<file path="config.mk">
export PLATFORM = ihp-sg13g2
export DESIGN_NAME = fifo_rd_streamer
export DESIGN_NICKNAME = d
export VERILOG_FILES = /design/src/rtl/fifo_pkg.sv /design/src/rtl/skid_buf2.sv /design/src/rtl/fifo_rd_streamer.sv
export SDC_FILE = /design/constraint.sdc
export NUM_CORES = 1
export LEC_CHECK = 0
export BUFFER_PORTS_ARGS = -buffer_cell sg13g2_buf_2
export CORE_ASPECT_RATIO = 1.4
export CORE_UTILIZATION = 45
export CTS_CLUSTER_DIAMETER = 200
export DETAILED_ROUTE_END_ITERATION = 6
export PLACE_DENSITY = 0.72
export SLEW_MARGIN = 10
export SYNTH_ARGS = -nofsm -noshare
export SYNTH_HDL_FRONTEND = slang
export SYNTH_HIERARCHICAL = 1
export SYNTH_SLANG_ARGS = --single-unit
</file>
<file path="constraint.sdc">
create_clock -name clk -period 1.4 [get_ports clk]
set_clock_uncertainty 0.2 [all_clocks]
set_input_delay 0.07 -clock clk [delete_from_list [all_inputs] [get_ports clk]]
set_output_delay 0.07 -clock clk [all_outputs]
set_load 0.02 [all_outputs]
</file>
<file path="src/rtl/fifo_pkg.sv">
// Shared definitions for the synchronous FIFO and the blocks that sit around it.
package fifo_pkg;

  localparam int FIFO_WIDTH = 16;
  localparam int FIFO_DEPTH = 8;

  typedef logic [FIFO_WIDTH-1:0] fifo_word_t;

  // Next occupancy of a small buffer given this cycle's push/pop.
  function automatic logic [1:0] occ_next(input logic [1:0] occ,
                                          input logic       push,
                                          input logic       pop);
    return occ + {1'b0, push} - {1'b0, pop};
  endfunction

endpackage

</file>
<file path="src/rtl/skid_buf2.sv">
// Two-entry circular skid buffer: 1-bit write/read indices, occupancy 0..2.
module skid_buf2
  import fifo_pkg::*;
#(
  parameter int W = FIFO_WIDTH
) (
  input  logic         clk,
  input  logic         rst_n,
  input  logic         clr,
  input  logic         push,
  input  logic [W-1:0] push_data,
  input  logic         pop,
  output logic [1:0]   occ,
  output logic [W-1:0] rd_data
);

  logic [W-1:0] mem_q [2];
  logic [W-1:0] mem_d [2];
  logic         wr_idx_q, wr_idx_d;
  logic         rd_idx_q, rd_idx_d;
  logic [1:0]   occ_q, occ_d;

  // NOTE: every always_comb output gets its hold value first, so no path can infer a latch.
  always_comb begin
    mem_d    = mem_q;
    wr_idx_d = wr_idx_q;
    rd_idx_d = rd_idx_q;
    occ_d    = occ_q;
    if (clr) begin
      wr_idx_d = 1'b0;
      rd_idx_d = 1'b0;
      occ_d    = 2'd0;
    end else begin
      if (push) begin
        mem_d[wr_idx_q] = push_data;
        wr_idx_d        = ~wr_idx_q;
      end
      if (pop) begin
        rd_idx_d = ~rd_idx_q;
      end
      occ_d = occ_next(occ_q, push, pop);
    end
  end

  // NOTE: the storage is reset as well, so m_data reads zero out of reset; it is only two words.
  // NOTE: state registers use non-blocking assignments so every flop samples pre-edge values.
  always_ff @(posedge clk or negedge rst_n) begin
    if (!rst_n) begin
      mem_q[0] <= '0;
      mem_q[1] <= '0;
      wr_idx_q <= 1'b0;
      rd_idx_q <= 1'b0;
      occ_q    <= 2'd0;
    end else begin
      mem_q    <= mem_d;
      wr_idx_q <= wr_idx_d;
      rd_idx_q <= rd_idx_d;
      occ_q    <= occ_d;
    end
  end

  assign occ     = occ_q;
  assign rd_data = mem_q[rd_idx_q];

  occ_le_2: assert property (@(posedge clk) disable iff (!rst_n) occ_q <= 2'd2);
  no_overrun: assert property (@(posedge clk) disable iff (!rst_n)
    !(push && !pop && !clr && occ_q == 2'd2));
  no_underrun: assert property (@(posedge clk) disable iff (!rst_n) !(pop && occ_q == 2'd0));

endmodule

</file>
<file path="src/rtl/fifo_rd_streamer.sv">
// Read side of the synchronous FIFO: issues rd_en, catches the registered data_out
// one cycle later and re-presents it as a valid/ready stream through skid_buf2.
module fifo_rd_streamer #(
  parameter int FIFO_WIDTH = fifo_pkg::FIFO_WIDTH,
  parameter int CNT_WIDTH  = 16
) (
  input  logic                  clk,
  input  logic                  rst_n,
  input  logic                  empty,
  input  logic                  underflow,
  input  logic [FIFO_WIDTH-1:0] data_out,
  output logic                  rd_en,
  output logic                  m_valid,
  output logic [FIFO_WIDTH-1:0] m_data,
  input  logic                  m_ready,
  input  logic                  flush,
  output logic [CNT_WIDTH-1:0]  rd_count,
  output logic                  err_underflow
);

  logic [1:0]           occ;
  logic                 pop;
  logic                 push;
  logic [2:0]           owed_next;
  logic                 infl_q, infl_d;
  logic [CNT_WIDTH-1:0] rd_count_q, rd_count_d;
  logic                 err_q, err_d;

  assign m_valid = (occ != 2'd0);

  // owed_next counts words already committed to the buffer after this edge; a new read
  // lands one cycle later, so it may only issue while that count leaves a free slot.
  // rd_en is gated by rst_n so the FIFO is never read while this block is held in reset.
  always_comb begin
    pop        = m_valid && m_ready;
    owed_next  = {1'b0, occ} + {2'b00, infl_q} - {2'b00, pop};
    rd_en      = rst_n && !empty && !flush && (owed_next < 3'd2);
    push       = infl_q && !flush;
    infl_d     = rd_en;
    rd_count_d = rd_count_q + CNT_WIDTH'(pop);
    err_d      = err_q || (underflow && infl_q);
  end

  always_ff @(posedge clk or negedge rst_n) begin
    if (!rst_n) begin
      infl_q     <= 1'b0;
      rd_count_q <= '0;
      err_q      <= 1'b0;
    end else begin
      infl_q     <= infl_d;
      rd_count_q <= rd_count_d;
      err_q      <= err_d;
    end
  end

  skid_buf2 #(
    .W(FIFO_WIDTH)
  ) u_skid (
    .clk      (clk),
    .rst_n    (rst_n),
    .clr      (flush),
    .push     (push),
    .push_data(data_out),
    .pop      (pop),
    .occ      (occ),
    .rd_data  (m_data)
  );

  assign rd_count      = rd_count_q;
  assign err_underflow = err_q;

endmodule

</file>
======== After elaboration in Yosys (flattened, before gate mapping) ========
Cells that the tools add are included.
storage, ports and cells
  register bits after elaboration ......... 54
  input port bits ......................... 22
  output and inout port bits .............. 35
cells by class
  $add $sub $neg .......................... 5
  order comparisons ....................... 4
  mux-type cells .......................... 11
  bitwise logic cells ..................... 5
  reductions and logical operators ........ 14
operators by type and width
  cell                count
  $mux 16             4
  $bwmux 32           1
  $add 16x1->16       1
  $demux 16 s1        1
  $logic_and 1x1->1   7
  $reduce_bool 2->1   3
  $ge 2x2->1 const B  2
  $mux 1              4
  $not 1->2           2
  $add 2x1->3         1
  $lt 3x2->1 const B  1
  $not 1->1           3
  $sub 3x1->3         1
  $add 2x1->2         1
  $logic_not 1->1     2
  $lt 2x1->1 const B  1
  $mux 2              1
  $reduce_and 2->1    1
  $sub 2x1->2         1
  $logic_or 1x1->1    1

======== Logic depth before layout (Yosys ltp) ========
Gate-level depths: netlist of run 1.
  depth after elaboration ................. 6
  depth in mapped cells ................... 5
  mapped depth without buffers ............ 5

======== Cells and area by module ========
Netlist of run 1, hierarchy kept.
by module, submodules not included
  module            instances  cells each  area each (µm²)  sequential area each (µm²)
  skid_buf2         1          105         2,893.9          1,763.6
  fifo_rd_streamer  1          66          1,413.4          881.8

======== Worst setup path after synthesis of run 1 ========
OpenSTA, ideal clock, no wires.
  path kind ............................... register to register
  start point ............................. reg infl_q
  end point ............................... reg u_skid/mem_q[16] (netlist name)
  arrival ................................. 1,022 ps
  data required time ...................... 1,078 ps
  slack ................................... 57 ps
  cell stages (with the launch flop) ...... 6
  path buffers ............................ 1
  period minus slack after synthesis ...... 1,343 ps
  cell sequence ........................... dfrbpq_1 > nor2b_1 > inv_4 > nor3_2 > buf_8 > mux2_1
between the ends
  longest elaborated chain between the ends .. 2
ends and longest elaborated chain
  element                     line                    text
  start: declaration          fifo_rd_streamer.sv:25  logic infl_q, infl_d;
  start signal: assignment    fifo_rd_streamer.sv:50  infl_q <= infl_d;
  $logic_and 1x1->1           fifo_rd_streamer.sv:38  push = infl_q && !flush;
  via push                    fifo_rd_streamer.sv:23  logic push;
  $reduce_and 2->1 (no line)  --
  end signal: assignment      skid_buf2.sv:55         mem_q <= mem_d;
  end: declaration            skid_buf2.sv:17         logic [W-1:0] mem_q [2];
The timed path passes the listed nets, and every way through them passes these cells.
A chain may end at the register's enable or synchronous reset.

======== Worst setup path in the final report of run 1 ========
  start point ............................. reg u_skid.occ_q[0], in the netlist u_skid/occ[0]
  end point ............................... reg infl_q
between the ends
  longest elaborated chain between the ends .. 5
ends and longest elaborated chain
  element                                                              line                    text
  start: declaration                                                   skid_buf2.sv:21         logic [1:0] occ_q, occ_d;
  start signal: assignment                                             skid_buf2.sv:53         occ_q <= 2'd0;
  start signal: assignment                                             skid_buf2.sv:58         occ_q <= occ_d;
  parallel branches: the longest is 2 deep, another holds $add 2x1->3  --
  $sub 3x1->3 (*)                                                      fifo_rd_streamer.sv:36  owed_next = {1'b0, occ} + {2'b00, infl_q} - {2'b00, pop};
  $lt 3x2->1 (*)                                                       fifo_rd_streamer.sv:37  rd_en = rst_n && !empty && !flush && (owed_next < 3'd2);
  $logic_and 1x1->1 (*)                                                fifo_rd_streamer.sv:37
Every way passes the cells marked *.

==> impl_metrics.sql, run 1 <==
INSERT INTO impl_metrics (metric_group, metric, value, unit) VALUES
('clock_network', 'cts_tree', 'done', ''),
('global_route', 'grt-ovfl-total', '0', ''),
('critical_path', 'data_arrival_time_of_the_critical_path', '1.25', 'ns'),
('clock_network', 'cts_setup_buffers', '0', ''),
('timing', 'drv_slew', '0', ''),
('synthesis', 'post_synth_main_area_contributors', 'sg13g2_dfrbpq_1 (61%), sg13g2_mux2_1 (18%), sg13g2_xnor2_1 (5.7%)', ''),
('floorplanning', 'rows', '30', ''),
('critical_path', 'rr_endpoint', 'infl_q$_DFF_PN0_', ''),
('finish', 'drive_above_1_share', '30.32', '%'),
('worst_hold_path', 'hp-class', 'reg2reg', ''),
('synthesis', 'list_of_most_frequent_post_synthesis_cells', 'sg13g2_dfrbpq_1 (54), sg13g2_mux2_1 (43), sg13g2_xnor2_1 (17)', ''),
('floorplanning', 'core-area', '9308', 'sq um'),
('global_route', 'grt_first_pass_wirelength', '11.20', 'mm'),
('synthesis', 'ys.flop_type', 'sg13g2_dfrbpq_1', ''),
('power', 'p_per_area', '731.0', 'nW/um^2'),
('worst_hold_path', 'worst_hold_startpoint', 'err_underflow$_DFF_PN0_', ''),
('floorplanning', 'fp.dieArea', '17740', 'sq um'),
('global_route', 'grt_antenna_before_repair', '0', ''),
('synthesis', 'postSynthAreaPerCell', '25.19', 'sq um'),
('clock_network', 'cts_root_buf', 'sg13g2_buf_4', ''),
('synthesis', 'synth.net_count', '193', ''),
('drt', 'routed_via_density', '5.599', ''),
('synthesis', 'synth.top_cell.area_share', '61.42', '%'),
('clock_network', 'tritoncts.num_buffers', '9', ''),
('drt', 'route.final.wire_length', '7.013', 'mm'),
('synthesis', 'yosysUniqueCellTypes', '27', ''),
('drt', 'post_drt_wl_per_cell', '25.32', 'um'),
('power', 'power.share.combinational', '22.5', '%'),
('synthesis', 'ys.warnings.count', '4', ''),
('power', 'vdd_drop_max', '4.429', 'mV'),
('critical_path', 'worst_r2r_path_depth', '5', ''),
('timing', 'timing.setup.tns', '0', 'ns'),
('critical_path', 'worst_path_largest_cell_delay', '0.38', 'ns'),
('timing', 'tightestPinTransition', '0.1868', 'ns'),
('timing', 'relative_slew_margins', '92.55', '%'),
('placed_design', 'detailed_place_hpwl', '5.428', 'mm'),
('floorplanning', 'die_x', '117.7', 'um'),
('drt', 'antenna_violation_net_count_after_detailed_routing', '0', ''),
('placed_design', 'numPortBuffers', '56', ''),
('drt', 'drt-pass1-iter-count', '4', ''),
('critical_path', 'critical_path.endpoint_type', 'flop', ''),
('placed_design', 'dp_slack', '0.09413', 'ns'),
('power', 'p_sw_share', '20.87', '%'),
('power', 'clockPowerShare', '14.0', '%'),
('synthesis', 'ys_seq_area_share', '61.42', '%'),
('critical_path', 'cp-start-kind', 'flop', ''),
('critical_path', 'timing.setup.critical_path_class', 'reg2reg', ''),
('synthesis', 'yosys_register_bits', '54', ''),
('timing', 'grt_setup_unrepaired', 'false', ''),
('synthesis', 'synthesized_instance_count', '171', ''),
('clock_network', 'clkSinkCount', '54', ''),
('global_route', 'grt_max_degree', '9', ''),
('worst_hold_path', 'worst_hold_path.num_cells', '1', ''),
('status', 'outcome', 'finished clean', ''),
('critical_path', 'timing.rr.start', 'u_skid/occ[0]$_DFF_PN0_', ''),
('clock_network', 'htree_levels', '3', ''),
('synthesis', 'synth_most_common_cell', 'sg13g2_dfrbpq_1', ''),
('drt', 'detail_route.drc_violations', '0', ''),
('global_route', 'global_route.usage.total', '5.868', '%'),
('drt', 'routed-via-count', '1551', ''),
('power', 'leakage', '0.2819', 'uW'),
('drt', 'drt-initial-drc-count', '69', ''),
('drt', 'metal4RoutedLength', '49', 'um'),
('drt', 'metal3_length', '3.222', 'mm'),
('critical_path', 'timing.reg2reg.setup_slack', '0.07', 'ns'),
('finish', 'antenna-diode-count', '0', ''),
('power', 'power.net_switching', '828.1', 'uW'),
('timing', 'final.min_clock_period', '1.327', 'ns'),
('floorplanning', 'dieHeight', '150.8', 'um'),
('global_route', 'via_count_of_the_first_global_routing_pass', '1745', ''),
('flow_run', 'max_cap_violations', '0', '');
area by class of cell:
class / instances / area [sq um]
Clock inverter: 2 / 10.89
Multi-Input combinational cell: 108 / 1569
Fill cell: 463 / 3881
Clock buffer: 9 / 130.6
Inverter: 4 / 27.22
Timing Repair Buffer: 100 / 1043
Sequential cell: 54 / 2645
metal layers:
layer / share of wire (%) / vias to the layer above / track usage, %
Metal1: - / 856 / -
Metal2: 53 / 682 / 14.80
Metal3: 46 / 13 / 9.423
Metal4: 0.70 / 0 / 0
Metal5: 0 / - / 0
critical path, delay by kind of cell, from the launching register on:
kind                   cells  cell delay [ns]
AND/OR/NAND/NOR            1             0.10
AO/OA/AOI/OAI              2             0.23
flip-flops                 1             0.18
buffers and inverters      2             0.50
logic make-up (layout without fill, tap and decap cells):
| logic type | Yosys count | count (layout) | synth area share (%) |
|---|---|---|---|
| XOR/XNOR | 20 | 20 | 6.740 |
| AND/OR/NAND/NOR | 33 | 33 | 7.329 |
| AO/OA/AOI/OAI | 6 | 6 | 1.473 |
| buffers and inverters | 9 | 115 | 2.148 |
| flip-flops | 54 | 54 | 61.42 |
| multiplexers | 49 | 49 | 20.89 |
flip-flops by register name (all words and copies together) (netlist names):
register and cells:
u_skid/occ 2, rd_count 16, u_skid/rd_idx_q 1, u_skid/wr_idx_q 1
err_underflow 1, infl_q 1, u_skid/mem_q 32
power by group through the flow:
stage	Combinational (uW)	Sequential, uW	Clock (uW)
2_1_floorplan	535	2550	0
3_3_place_gp	857	2550	0
3_5_place_dp	864	2550	0
4_1_cts	906	2520	574
5_1_grt	959	2540	631
6_report	893	2520	556
placed cells by master, fill, tap and decap left out, drive strengths merged:
| cell type | synthesis | layout |
|---|---|---|
| nand3b | 1 | 1 |
| and3 | 1 | 1 |
| nor2b | 4 | 4 |
| nand4 | 2 | 2 |
| nor3 | 2 | 2 |
| o21ai | 2 | 2 |
| nor4 | 1 | 1 |
| dlygate4sd3 | 0 | 22 |
| or2 | 1 | 1 |
| xnor2 | 17 | 17 |
| buf | 5 | 87 |
| inv | 4 | 6 |
| nand2 | 6 | 6 |
| dfrbpq | 54 | 54 |
| and2 | 1 | 1 |
| mux2 | 49 | 49 |
| nor2 | 6 | 6 |
| and4 | 1 | 1 |
| a21oi | 1 | 1 |
| a22oi | 1 | 1 |
| nand3 | 7 | 7 |
| xor2 | 3 | 3 |
| a21o | 2 | 2 |
how the worst max path moves through the flow:
stage | startpoint | cells after the start | endpoint | slack (ns)
finish | u_skid/occ[0]$_DFF_PN0_ | 5 | infl_q$_DFF_PN0_ | 0.07
global route | u_skid/occ[1]$_DFF_PN0_ | 5 | rd_count[12]$_DFF_PN0_ | 0.001
floorplan | infl_q$_DFF_PN0_ | 5 | u_skid/mem_q[16]$_DFFE_PN0P_ | 0.06
CTS | flush | 7 | infl_q$_DFF_PN0_ | 0.05
detailed placement | infl_q$_DFF_PN0_ | 5 | u_skid/mem_q[17]$_DFFE_PN0P_ | 0.09
global placement | infl_q$_DFF_PN0_ | 5 | u_skid/mem_q[17]$_DFFE_PN0P_ | 0.12
timing repair:
item	in CTS	in global routing
hold buffers	22	0
setup endpoints to repair	0	1
endpoints found under the hold margin	41	0
resized for setup	0	1
metrics by stage:
stage,util (%),area (sq um),instances,total power [uW],hold WS [ns]
2_1_floorplan,-,4307,171,3083,-0.07415
3_3_place_gp,52.90,4924,244,3403,0.06247
3_5_place_dp,52.90,4924,244,3417,0.06255
4_1_cts,58.28,5425,277,4002,0.09290
5_1_grt,58.30,5427,277,4127,0.09796
6_report,58.30,5427,277,3967,0.09058
Power figures use the tool's default switching activity.
==> run 2: changes to the inputs <==
--- a/config.mk
+++ b/config.mk
@@ -5,6 +5,7 @@
 export SDC_FILE = /design/constraint.sdc
 export NUM_CORES = 1
 export LEC_CHECK = 0
+export ABC_AREA = 1
 export BUFFER_PORTS_ARGS = -buffer_cell sg13g2_buf_2
 export CORE_ASPECT_RATIO = 1.4
 export CORE_UTILIZATION = 45
==> run 2 against run 1 <==
The run now ends with negative setup slack unresolved; setup slack got worse by 0.25 ns; global-route usage rose by 0.34 points; utilization is 1.6 points higher; sequential share of layout area decreased by 2.3 points; hold slack worse by 0.075 ns; total power is 3.1% lower; wire length rose by 10%; combinational power fell by 14%; synthesized area grew 4.0%; non-clock buffer count rose by 21; critical path type unchanged; largest cell class unchanged; highest routed layer unchanged.
==> impl_metrics.sql, run 2 <==
INSERT INTO impl_metrics (metric_group, metric, value, unit) VALUES
('floorplanning', 'nWellTaps', '0', ''),
('global_route', 'grt_first_pass_wirelength', '12.69', 'mm'),
('critical_path', 'timing.reg2reg.setup_slack', '-0.17', 'ns'),
('synthesis', 'synthesized_instance_count', '238', ''),
('finish', 'final_net_count', '382', ''),
('timing', 'final.min_clock_period', '1.575', 'ns'),
('global_route', 'grt-ovfl-total', '0', ''),
('timing', 'timing.final.ws_setup', '-0.1746', 'ns'),
('synthesis', 'yosysUniqueCellTypes', '21', ''),
('timing', 'drv_slew', '0', ''),
('clock_network', 'worst_skew_pair_latency', '0.23', 'ns'),
('floorplanning', 'core-area', '9526', 'sq um'),
('status', 'failed_checks', 'negative setup slack', ''),
('critical_path', 'timing.rr.start', 'rd_count[0]$_DFF_PN0_', ''),
('finish', 'antenna-diode-count', '0', ''),
('synthesis', 'synth.net_count', '260', ''),
('drt', 'route.final.wire_length', '7.715', 'mm'),
('timing', 'tightestPinTransition', '0.2566', 'ns'),
('floorplanning', 'die_x', '119.3', 'um'),
('synthesis', 'synth.top_cell.area_share', '59.05', '%'),
('drt', 'drt-pass1-iter-count', '4', ''),
('drt', 'detail_route.drc_violations', '0', ''),
('critical_path', 'worstSetupEndpoint', 'rd_count[15]$_DFF_PN0_', ''),
('critical_path', 'rr_endpoint', 'rd_count[15]$_DFF_PN0_', ''),
('critical_path', 'cp-start-kind', 'flop', ''),
('timing', 'timing.setup.tns', '-0.7987', 'ns'),
('power', 'vdd_drop_max', '7.339', 'mV'),
('critical_path', 'worst_r2r_path_depth', '11', ''),
('floorplanning', 'dieHeight', '153.1', 'um'),
('timing', 'number_of_max_fanout_violations_in_the_final_report', '0', ''),
('power', 'power.net_switching', '800.0', 'uW'),
('power', 'clockPowerShare', '15.9', '%'),
('timing', 'report.final.setup_viol', '5', ''),
('power', 'sequentialPowerShare', '64.2', '%'),
('synthesis', 'netlist_area', '4480', 'sq um'),
('finish', 'layout_commonest_cell', 'sg13g2_buf_2', ''),
('clock_network', 'cts_root_buf', 'sg13g2_buf_4', ''),
('finish', 'synthesis_to_layout_area_growth', '27.38', '%'),
('timing', 'hold_viol', '0', ''),
('synthesis', 'yosys_register_bits', '54', ''),
('placed_design', 'numPortBuffers', '56', ''),
('status', 'outcome', 'finished with violations', ''),
('synthesis', 'post_synth_main_area_contributors', 'sg13g2_dfrbpq_1 (59%), sg13g2_o21ai_1 (7.3%), sg13g2_nand2_1 (7.0%)', ''),
('synthesis', 'ys.warnings.count', '4', ''),
('timing', 'grt_setup_unrepaired', 'true', ''),
('clock_network', 'tritoncts.num_buffers', '9', ''),
('synthesis', 'synth_most_common_cell', 'sg13g2_dfrbpq_1', ''),
('drt', 'drt-initial-drc-count', '94', ''),
('timing', 'relative_slew_margins', '89.77', '%'),
('critical_path', 'setup.worst_path.start', 'rd_count[0]$_DFF_PN0_', ''),
('placed_design', 'dp_slack', '-0.1997', 'ns'),
('placed_design', 'place.gp.congestion', '0.4893', ''),
('floorplanning', 'fp.dieArea', '18260', 'sq um'),
('drt', 'post_drt_wl_per_cell', '21.14', 'um'),
('clock_network', 'clock_tree.buffer_depth', '2', ''),
('synthesis', 'ys.flop_type', 'sg13g2_dfrbpq_1', ''),
('global_route', 'global_route.usage.total', '6.204', '%'),
('global_route', 'via_count_of_the_first_global_routing_pass', '2077', ''),
('critical_path', 'critical_path.max_fanout', '3', ''),
('floorplanning', 'io_pins', '57', ''),
('drt', 'antenna_violation_net_count_after_detailed_routing', '0', ''),
('synthesis', 'ys_seq_area_share', '59.05', '%'),
('drt', 'routed_via_density', '5.173', ''),
('clock_network', 'clkSinkCount', '54', ''),
('floorplanning', 'rows', '30', ''),
('synthesis', 'postSynthAreaPerCell', '18.82', 'sq um'),
('global_route', 'grt_max_degree', '9', ''),
('power', 'leakage', '0.2748', 'uW'),
('power', 'p_per_area', '673.5', 'nW/um^2'),
('critical_path', 'data_arrival_time_of_the_critical_path', '1.49', 'ns'),
('global_route', 'grt_antenna_before_repair', '0', ''),
('critical_path', 'critical_path.endpoint_type', 'flop', ''),
('synthesis', 'netlist.top_cell.by_area', 'sg13g2_dfrbpq_1', ''),
('drt', 'routed-via-count', '1888', ''),
('critical_path', 'cp_data_required_time', '1.32', 'ns'),
('synthesis', 'list_of_most_frequent_post_synthesis_cells', 'sg13g2_dfrbpq_1 (54), sg13g2_nand2_1 (43), sg13g2_o21ai_1 (36)', ''),
('flow_run', 'max_cap_violations', '0', ''),
('finish', 'largest_register_ffs', '32', ''),
('timing', 'achievable-frequency', '635.1', 'MHz'),
('power', 'power.share.combinational', '20.0', '%'),
('clock_network', 'cts_tree', 'done', ''),
('clock_network', 'cts.clk_slew.worst_paths', '0.05', 'ns'),
('finish', 'regMostFlops', 'u_skid/mem_q', ''),
('finish', 'drive_above_1_share', '24.38', '%'),
('floorplanning', 'initial_core_util', '47.03', '%'),
('placed_design', 'detailed_place_hpwl', '5.800', 'mm'),
('critical_path', 'timing.setup.critical_path_class', 'reg2reg', ''),
('power', 'p_sw_share', '20.82', '%'),
('worst_hold_path', 'hp-class', 'in2reg', ''),
('timing', 'final_min_period_over_clock_period', '112.5', '%'),
('clock_network', 'htree_levels', '3', ''),
('power', 'internal_power', '3043', 'uW'),
('finish', 'most-common-layout-cells', 'sg13g2_buf_2 (62), sg13g2_dfrbpq_1 (51), sg13g2_nand2_1 (43), sg13g2_buf_1 (37), sg13g2_o21ai_1 (36)', '');
-- run 2: changes by cell type in the layout (fill, tap and decap cells not counted), sizes merged, moves of 3 or more --
cell   delta
nor3      +3
nand2    +37
nor2b     +4
xnor2    -12
inv      +26
nor2      +3
a21oi     +3
xor2      +3
o21ai    +34
buf      +26
mux2     -33
-- run 2: worst max-delay path, cell delays in order (launching register included) --
cell             delay [ns]
sg13g2_dfrbpq_2        0.20
sg13g2_inv_2           0.03
sg13g2_nor3_2          0.10
sg13g2_nand4_1         0.15
sg13g2_nor3_2          0.11
sg13g2_nand3_1         0.14
sg13g2_nor3_2          0.10
sg13g2_nand3_1         0.09
sg13g2_buf_4           0.10
sg13g2_nor3_2          0.10
sg13g2_nand3_1         0.09
sg13g2_nand2_1         0.05
-- run 2: through the flow --
stage	cell area (sq um)	hold WS (ns)	utilization (%)	total power, uW	instances
finish	5706	0.01568	59.90	3843	365
global route	5706	0.05293	59.90	4012	365
CTS	5690	0.01035	59.73	3875	366
detailed placement	5093	0.05177	53.47	3227	321
global placement	5093	0.05635	53.47	3209	321
floorplan	4485	-0.07128	-	2927	238
-- run 2: logic make-up (layout without fill, tap and decap cells) --
family	Yosys count	after routing	synth area share, %
compound gates	42	42	8.667
xor+xnor	11	11	3.564
buf+inv	40	167	8.303
flops	54	54	59.05
mux	16	16	6.480
simple gates	75	75	13.93
-- run 2: power groups by stage --
stage | sequential [uW] | clock [uW] | combinational [uW]
floorplan | 2540 | 0 | 389
global placement | 2490 | 0 | 722
detailed placement | 2500 | 0 | 731
CTS | 2470 | 633 | 777
global route | 2480 | 684 | 849
finish | 2470 | 610 | 768
-- run 2: final cells by class --
| cell class | instances | area (sq um) |
|---|---|---|
| clock inverters | 2 | 10.89 |
| flip-flops and latches | 54 | 2651 |
| repair buffers | 121 | 1236 |
| fillers | 505 | 3819 |
| clock buffers | 14 | 166.9 |
| inverters | 30 | 172.4 |
| multi-input cells | 144 | 1470 |
-- run 2: how the worst min path moves through the flow --
stage | start | end | slack [ns] | depth (start not counted)
3_3_place_gp | flush | u_skid/occ[0]$_DFF_PN0_ | 0.06 | 2
4_1_cts | m_ready | rd_count[4]$_DFF_PN0_ | 0.01 | 6
2_1_floorplan | flush | u_skid/occ[0]$_DFF_PN0_ | -0.07 | 1
5_1_grt | m_ready | rd_count[0]$_DFF_PN0_ | 0.05 | 6
3_5_place_dp | flush | u_skid/occ[0]$_DFF_PN0_ | 0.05 | 2
6_report | m_ready | rd_count[4]$_DFF_PN0_ | 0.02 | 6
-- run 2: metal layers --
layer / track usage (%) / wire length [um] / share of wire (%) / vias up
Metal5: 0 / 0 / 0 / -
Metal4: 0 / 19 / 0.25 / 0
Metal3: 8.749 / 3004 / 39 / 6
Metal2: 16.94 / 4690 / 61 / 824
Metal1: - / - / - / 1058
-- run 2: repair_timing --
item | 4_1_cts | 5_1_grt
setup buffers | 8 | 2
gates resized for setup | 1 | 5
pin swaps | 3 | 1
hold buffers | 22 | 0
hold endpoints to repair | 45 | 0
endpoints found under the setup margin | 21 | 29
==> run 3: changes to the inputs <==
--- a/config.mk
+++ b/config.mk
@@ -8,12 +8,12 @@
 export ABC_AREA = 1
 export BUFFER_PORTS_ARGS = -buffer_cell sg13g2_buf_2
 export CORE_ASPECT_RATIO = 1.4
+export CORE_MARGIN = 20
 export CORE_UTILIZATION = 45
 export CTS_CLUSTER_DIAMETER = 200
 export DETAILED_ROUTE_END_ITERATION = 6
-export PLACE_DENSITY = 0.72
+export PLACE_DENSITY = 0.73
 export SLEW_MARGIN = 10
 export SYNTH_ARGS = -nofsm -noshare
 export SYNTH_HDL_FRONTEND = slang
-export SYNTH_HIERARCHICAL = 1
 export SYNTH_SLANG_ARGS = --single-unit
==> run 3 against run 2 <==
The run still ends with negative setup slack unresolved; maximum frequency fell by 2.4%; cell area fell by 1.2%; non-clock buffer count rose by 7; clock power fell by 2%; combinational power fell by 20%; first-iteration DRC count fell by 45%; synthesized area fell by 5.1%; die area rose by 3.7%; synthesized cell count fell by 3.8%; wire length rose by 0.43%; sequential power barely moved; final cell count fell by 0.27%; highest routed layer unchanged.
==> impl_metrics.sql, run 3 <==
INSERT INTO impl_metrics (metric_group, metric, value, unit) VALUES
('clock_network', 'cts_root_buf', 'sg13g2_buf_4', ''),
('floorplanning', 'core-area', '8945', 'sq um'),
('finish', 'utilization', '63.02', '%'),
('drt', 'routed-via-count', '1890', ''),
('floorplanning', 'fp.dieArea', '18930', 'sq um'),
('floorplanning', 'initial_core_util', '47.53', '%'),
('finish', 'most-common-layout-cells', 'sg13g2_buf_2 (61), sg13g2_dfrbpq_1 (53), sg13g2_buf_1 (50), sg13g2_nand2_1 (37), sg13g2_o21ai_1 (37)', ''),
('finish', 'antenna-diode-count', '0', ''),
('drt', 'detail_route.drc_violations', '0', ''),
('worst_hold_path', 'hp-class', 'in2reg', ''),
('worst_hold_path', 'worst_hold_path.num_cells', '7', ''),
('critical_path', 'timing.setup.critical_path_class', 'reg2reg', ''),
('floorplanning', 'die_x', '122.1', 'um'),
('placed_design', 'numPortBuffers', '56', ''),
('placed_design', 'place_inst', '316', ''),
('global_route', 'grt_max_degree', '9', ''),
('synthesis', 'synth_most_common_cell', 'sg13g2_dfrbpq_1', ''),
('timing', 'final.min_clock_period', '1.613', 'ns'),
('critical_path', 'crit_chain', 'nor2_2, nor3_2, nand4_1, nor3_2, nand3_1, nor3_2, nand3_1, nor3_2, nand3_1, nand2_1', ''),
('clock_network', 'cts_tree', 'done', ''),
('synthesis', 'synth.net_count', '251', ''),
('global_route', 'grt_first_pass_wirelength', '12.41', 'mm'),
('global_route', 'grt-ovfl-total', '0', ''),
('timing', 'drv_slew', '0', ''),
('critical_path', 'critical-path-top-cell-by-count', 'sg13g2_nor3_2', ''),
('finish', 'stdcell_count', '364', ''),
('critical_path', 'critical_path.endpoint_type', 'flop', ''),
('clock_network', 'clock_tree.buffer_depth', '2', ''),
('drt', 'drt-pass1-iter-count', '4', ''),
('placed_design', 'detailed_place_hpwl', '5.887', 'mm'),
('synthesis', 'yosysUniqueCellTypes', '19', ''),
('finish', 'largest_register_ffs', '32', ''),
('status', 'failed_checks', 'negative setup slack', ''),
('synthesis', 'ys.warnings.count', '1', ''),
('floorplanning', 'nWellTaps', '0', ''),
('finish', 'synthesis_to_layout_area_growth', '32.61', '%'),
('critical_path', 'rr_endpoint', 'rd_count[15]$_DFF_PN0_', ''),
('critical_path', 'critPathTopFamily', 'simple AND/OR/NAND/NOR gates', ''),
('timing', 'grt_setup_unrepaired', 'true', ''),
('clock_network', 'worst_skew_pair_latency', '0.23', 'ns'),
('timing', 'number_of_max_fanout_violations_in_the_final_report', '0', ''),
('critical_path', 'worst_r2r_path_depth', '10', ''),
('timing', 'hold_viol', '0', ''),
('status', 'outcome', 'finished with violations', ''),
('finish', 'regMostFlops', 'u_skid.mem_q', ''),
('global_route', 'grt_antenna_before_repair', '0', ''),
('global_route', 'via_count_of_the_first_global_routing_pass', '2095', ''),
('floorplanning', 'dieHeight', '155.0', 'um'),
('critical_path', 'timing.rr.start', 'u_skid.occ[0]$_DFF_PN0_', ''),
('critical_path', 'cp_data_required_time', '1.31', 'ns'),
('critical_path', 'data_arrival_time_of_the_critical_path', '1.53', 'ns'),
('worst_hold_path', 'hold_end', 'rd_count[3]$_DFF_PN0_', ''),
('drt', 'routed_via_density', '5.192', ''),
('finish', 'drive_above_1_share', '23.35', '%'),
('synthesis', 'post_synth_main_area_contributors', 'sg13g2_dfrbpq_1 (62%), sg13g2_o21ai_1 (7.9%), sg13g2_nand2_1 (7.0%)', ''),
('clock_network', 'tritoncts.num_buffers', '9', ''),
('drt', 'route.final.wire_length', '7.748', 'mm'),
('synthesis', 'synthesized_instance_count', '229', ''),
('flow_run', 'max_cap_violations', '0', ''),
('clock_network', 'cts.clk_slew.worst_paths', '0.05', 'ns'),
('power', 'vdd_drop_max', '5.842', 'mV'),
('clock_network', 'htree_levels', '3', ''),
('power', 'leakage', '0.2406', 'uW'),
('critical_path', 'worst_path_largest_cell_delay', '0.20', 'ns'),
('timing', 'timing.final.ws_setup', '-0.2133', 'ns'),
('timing', 'report.final.setup_viol', '8', ''),
('synthesis', 'ys.flop_type', 'sg13g2_dfrbpq_1', ''),
('finish', 'layout_commonest_cell', 'sg13g2_buf_2', ''),
('clock_network', 'clkSinkCount', '54', ''),
('timing', 'achievable-frequency', '619.8', 'MHz'),
('synthesis', 'list_of_most_frequent_post_synthesis_cells', 'sg13g2_dfrbpq_1 (54), sg13g2_nand2_1 (41), sg13g2_o21ai_1 (37)', ''),
('power', 'p_per_area', '649.7', 'nW/um^2'),
('worst_hold_path', 'worst_hold_startpoint', 'm_ready', ''),
('drt', 'drt-initial-drc-count', '52', ''),
('synthesis', 'ys_seq_area_share', '62.23', '%'),
('drt', 'antenna_violation_net_count_after_detailed_routing', '0', ''),
('critical_path', 'critical_path.max_fanout', '3', ''),
('timing', 'final_min_period_over_clock_period', '115.2', '%'),
('placed_design', 'place.gp.congestion', '0.5240', ''),
('timing', 'relative_slew_margins', '90.68', '%'),
('global_route', 'global_route.usage.total', '6.035', '%'),
('drt', 'post_drt_wl_per_cell', '21.29', 'um'),
('floorplanning', 'rows', '29', ''),
('critical_path', 'timing.reg2reg.setup_slack', '-0.21', 'ns'),
('synthesis', 'netlist_area', '4251', 'sq um'),
('timing', 'tightestPinTransition', '0.2336', 'ns'),
('synthesis', 'netlist.top_cell.by_area', 'sg13g2_dfrbpq_1', ''),
('synthesis', 'postSynthAreaPerCell', '18.56', 'sq um'),
('critical_path', 'crit_path_top_delay_cell', 'sg13g2_dfrbpq_1', ''),
('finish', 'final_net_count', '381', ''),
('critical_path', 'cp-start-kind', 'flop', ''),
('critical_path', 'critPathBufInv', '0', ''),
('synthesis', 'yosys_register_bits', '54', ''),
('floorplanning', 'io_pins', '57', ''),
('synthesis', 'synth.top_cell.area_share', '62.23', '%');
-- run 3: cells by family after synthesis --
| logic type | Yosys count | synth area share, % |
|---|---|---|
| buffers and inverters | 40 | 5.591 |
| xor gates and xnor gates | 9 | 3.073 |
| and+or+nand+nor | 68 | 13.23 |
| AOI/OAI and AO/OA | 42 | 9.048 |
| DFF | 54 | 62.23 |
| muxes | 16 | 6.829 |
-- run 3: layout make-up --
| cell class | instances | area, sq um |
|---|---|---|
| timing repair buffer | 128 | 1239 |
| clock buffer | 14 | 166.9 |
| clock inverter | 2 | 10.89 |
| inverter | 31 | 172.4 |
| fill | 461 | 3308 |
| sequential | 54 | 2647 |
| multi-input combinational | 135 | 1401 |
-- run 3: worst max-delay path by stage --
| stage | from | end | slack [ns] | depth (start not counted) |
|---|---|---|---|---|
| 3_3_place_gp | rd_count[0]$_DFF_PN0_ | rd_count[15]$_DFF_PN0_ | -0.15 | 11 |
| 4_1_cts | u_skid.occ[0]$_DFF_PN0_ | rd_count[15]$_DFF_PN0_ | -0.18 | 10 |
| 5_1_grt | u_skid.occ[0]$_DFF_PN0_ | rd_count[15]$_DFF_PN0_ | -0.32 | 10 |
| 6_report | u_skid.occ[0]$_DFF_PN0_ | rd_count[15]$_DFF_PN0_ | -0.21 | 10 |
| 2_1_floorplan | rd_count[0]$_DFF_PN0_ | rd_count[15]$_DFF_PN0_ | -0.42 | 10 |
| 3_5_place_dp | u_skid.occ[0]$_DFF_PN0_ | rd_count[14]$_DFF_PN0_ | -0.19 | 9 |
-- run 3: per-stage QoR --
stage	TNS, ns	worst slack, ns	total power [uW]	hold WS (ns)	instance area (sq um)
after floorplan	-1.867	-0.4171	2791	-0.03299	4253
final	-0.9588	-0.2133	3663	0.02103	5637
after global placement	-0.5028	-0.1503	3030	0.002214	4993
after CTS	-0.7344	-0.1802	3689	0.04556	5601
after detailed placement	-0.7229	-0.1886	3053	0.004391	4993
after global routing	-1.678	-0.3164	3815	0.02295	5637
-- run 3: timing repair --
action | 4_1_cts | 5_1_grt
setup buffers | 6 | 7
hold buffers | 22 | 1
gates resized for setup | 6 | 3
endpoints found under the hold margin | 51 | 1
pin swaps | 2 | 4
setup endpoints to repair | 6 | 10
-- run 3: metal layers --
metal | vias up | track usage [%] | wire [um]
Metal4 | 0 | 0 | 42
Metal1 | 1042 | - | -
Metal3 | 8 | 9.404 | 3434
Metal5 | - | 0 | 0
Metal2 | 840 | 15.30 | 4272
-- run 3: tightest hold or removal path, delay by kind of cell --
family | cells | cell delay, ns
xor gates and xnor gates | 1 | 0.06
buffers and inverters | 3 | 0.17
and+or+nand+nor | 3 | 0.11
-- run 3: power breakdown --
| group | total, uW | switching [uW] | internal (uW) |
|---|---|---|---|
| Clock | 595 | 313 | 281 |
| Sequential | 2460 | 75.1 | 2380 |
| Combinational | 612 | 312 | 299 |
| Total | 3660 | 701 | 2960 |
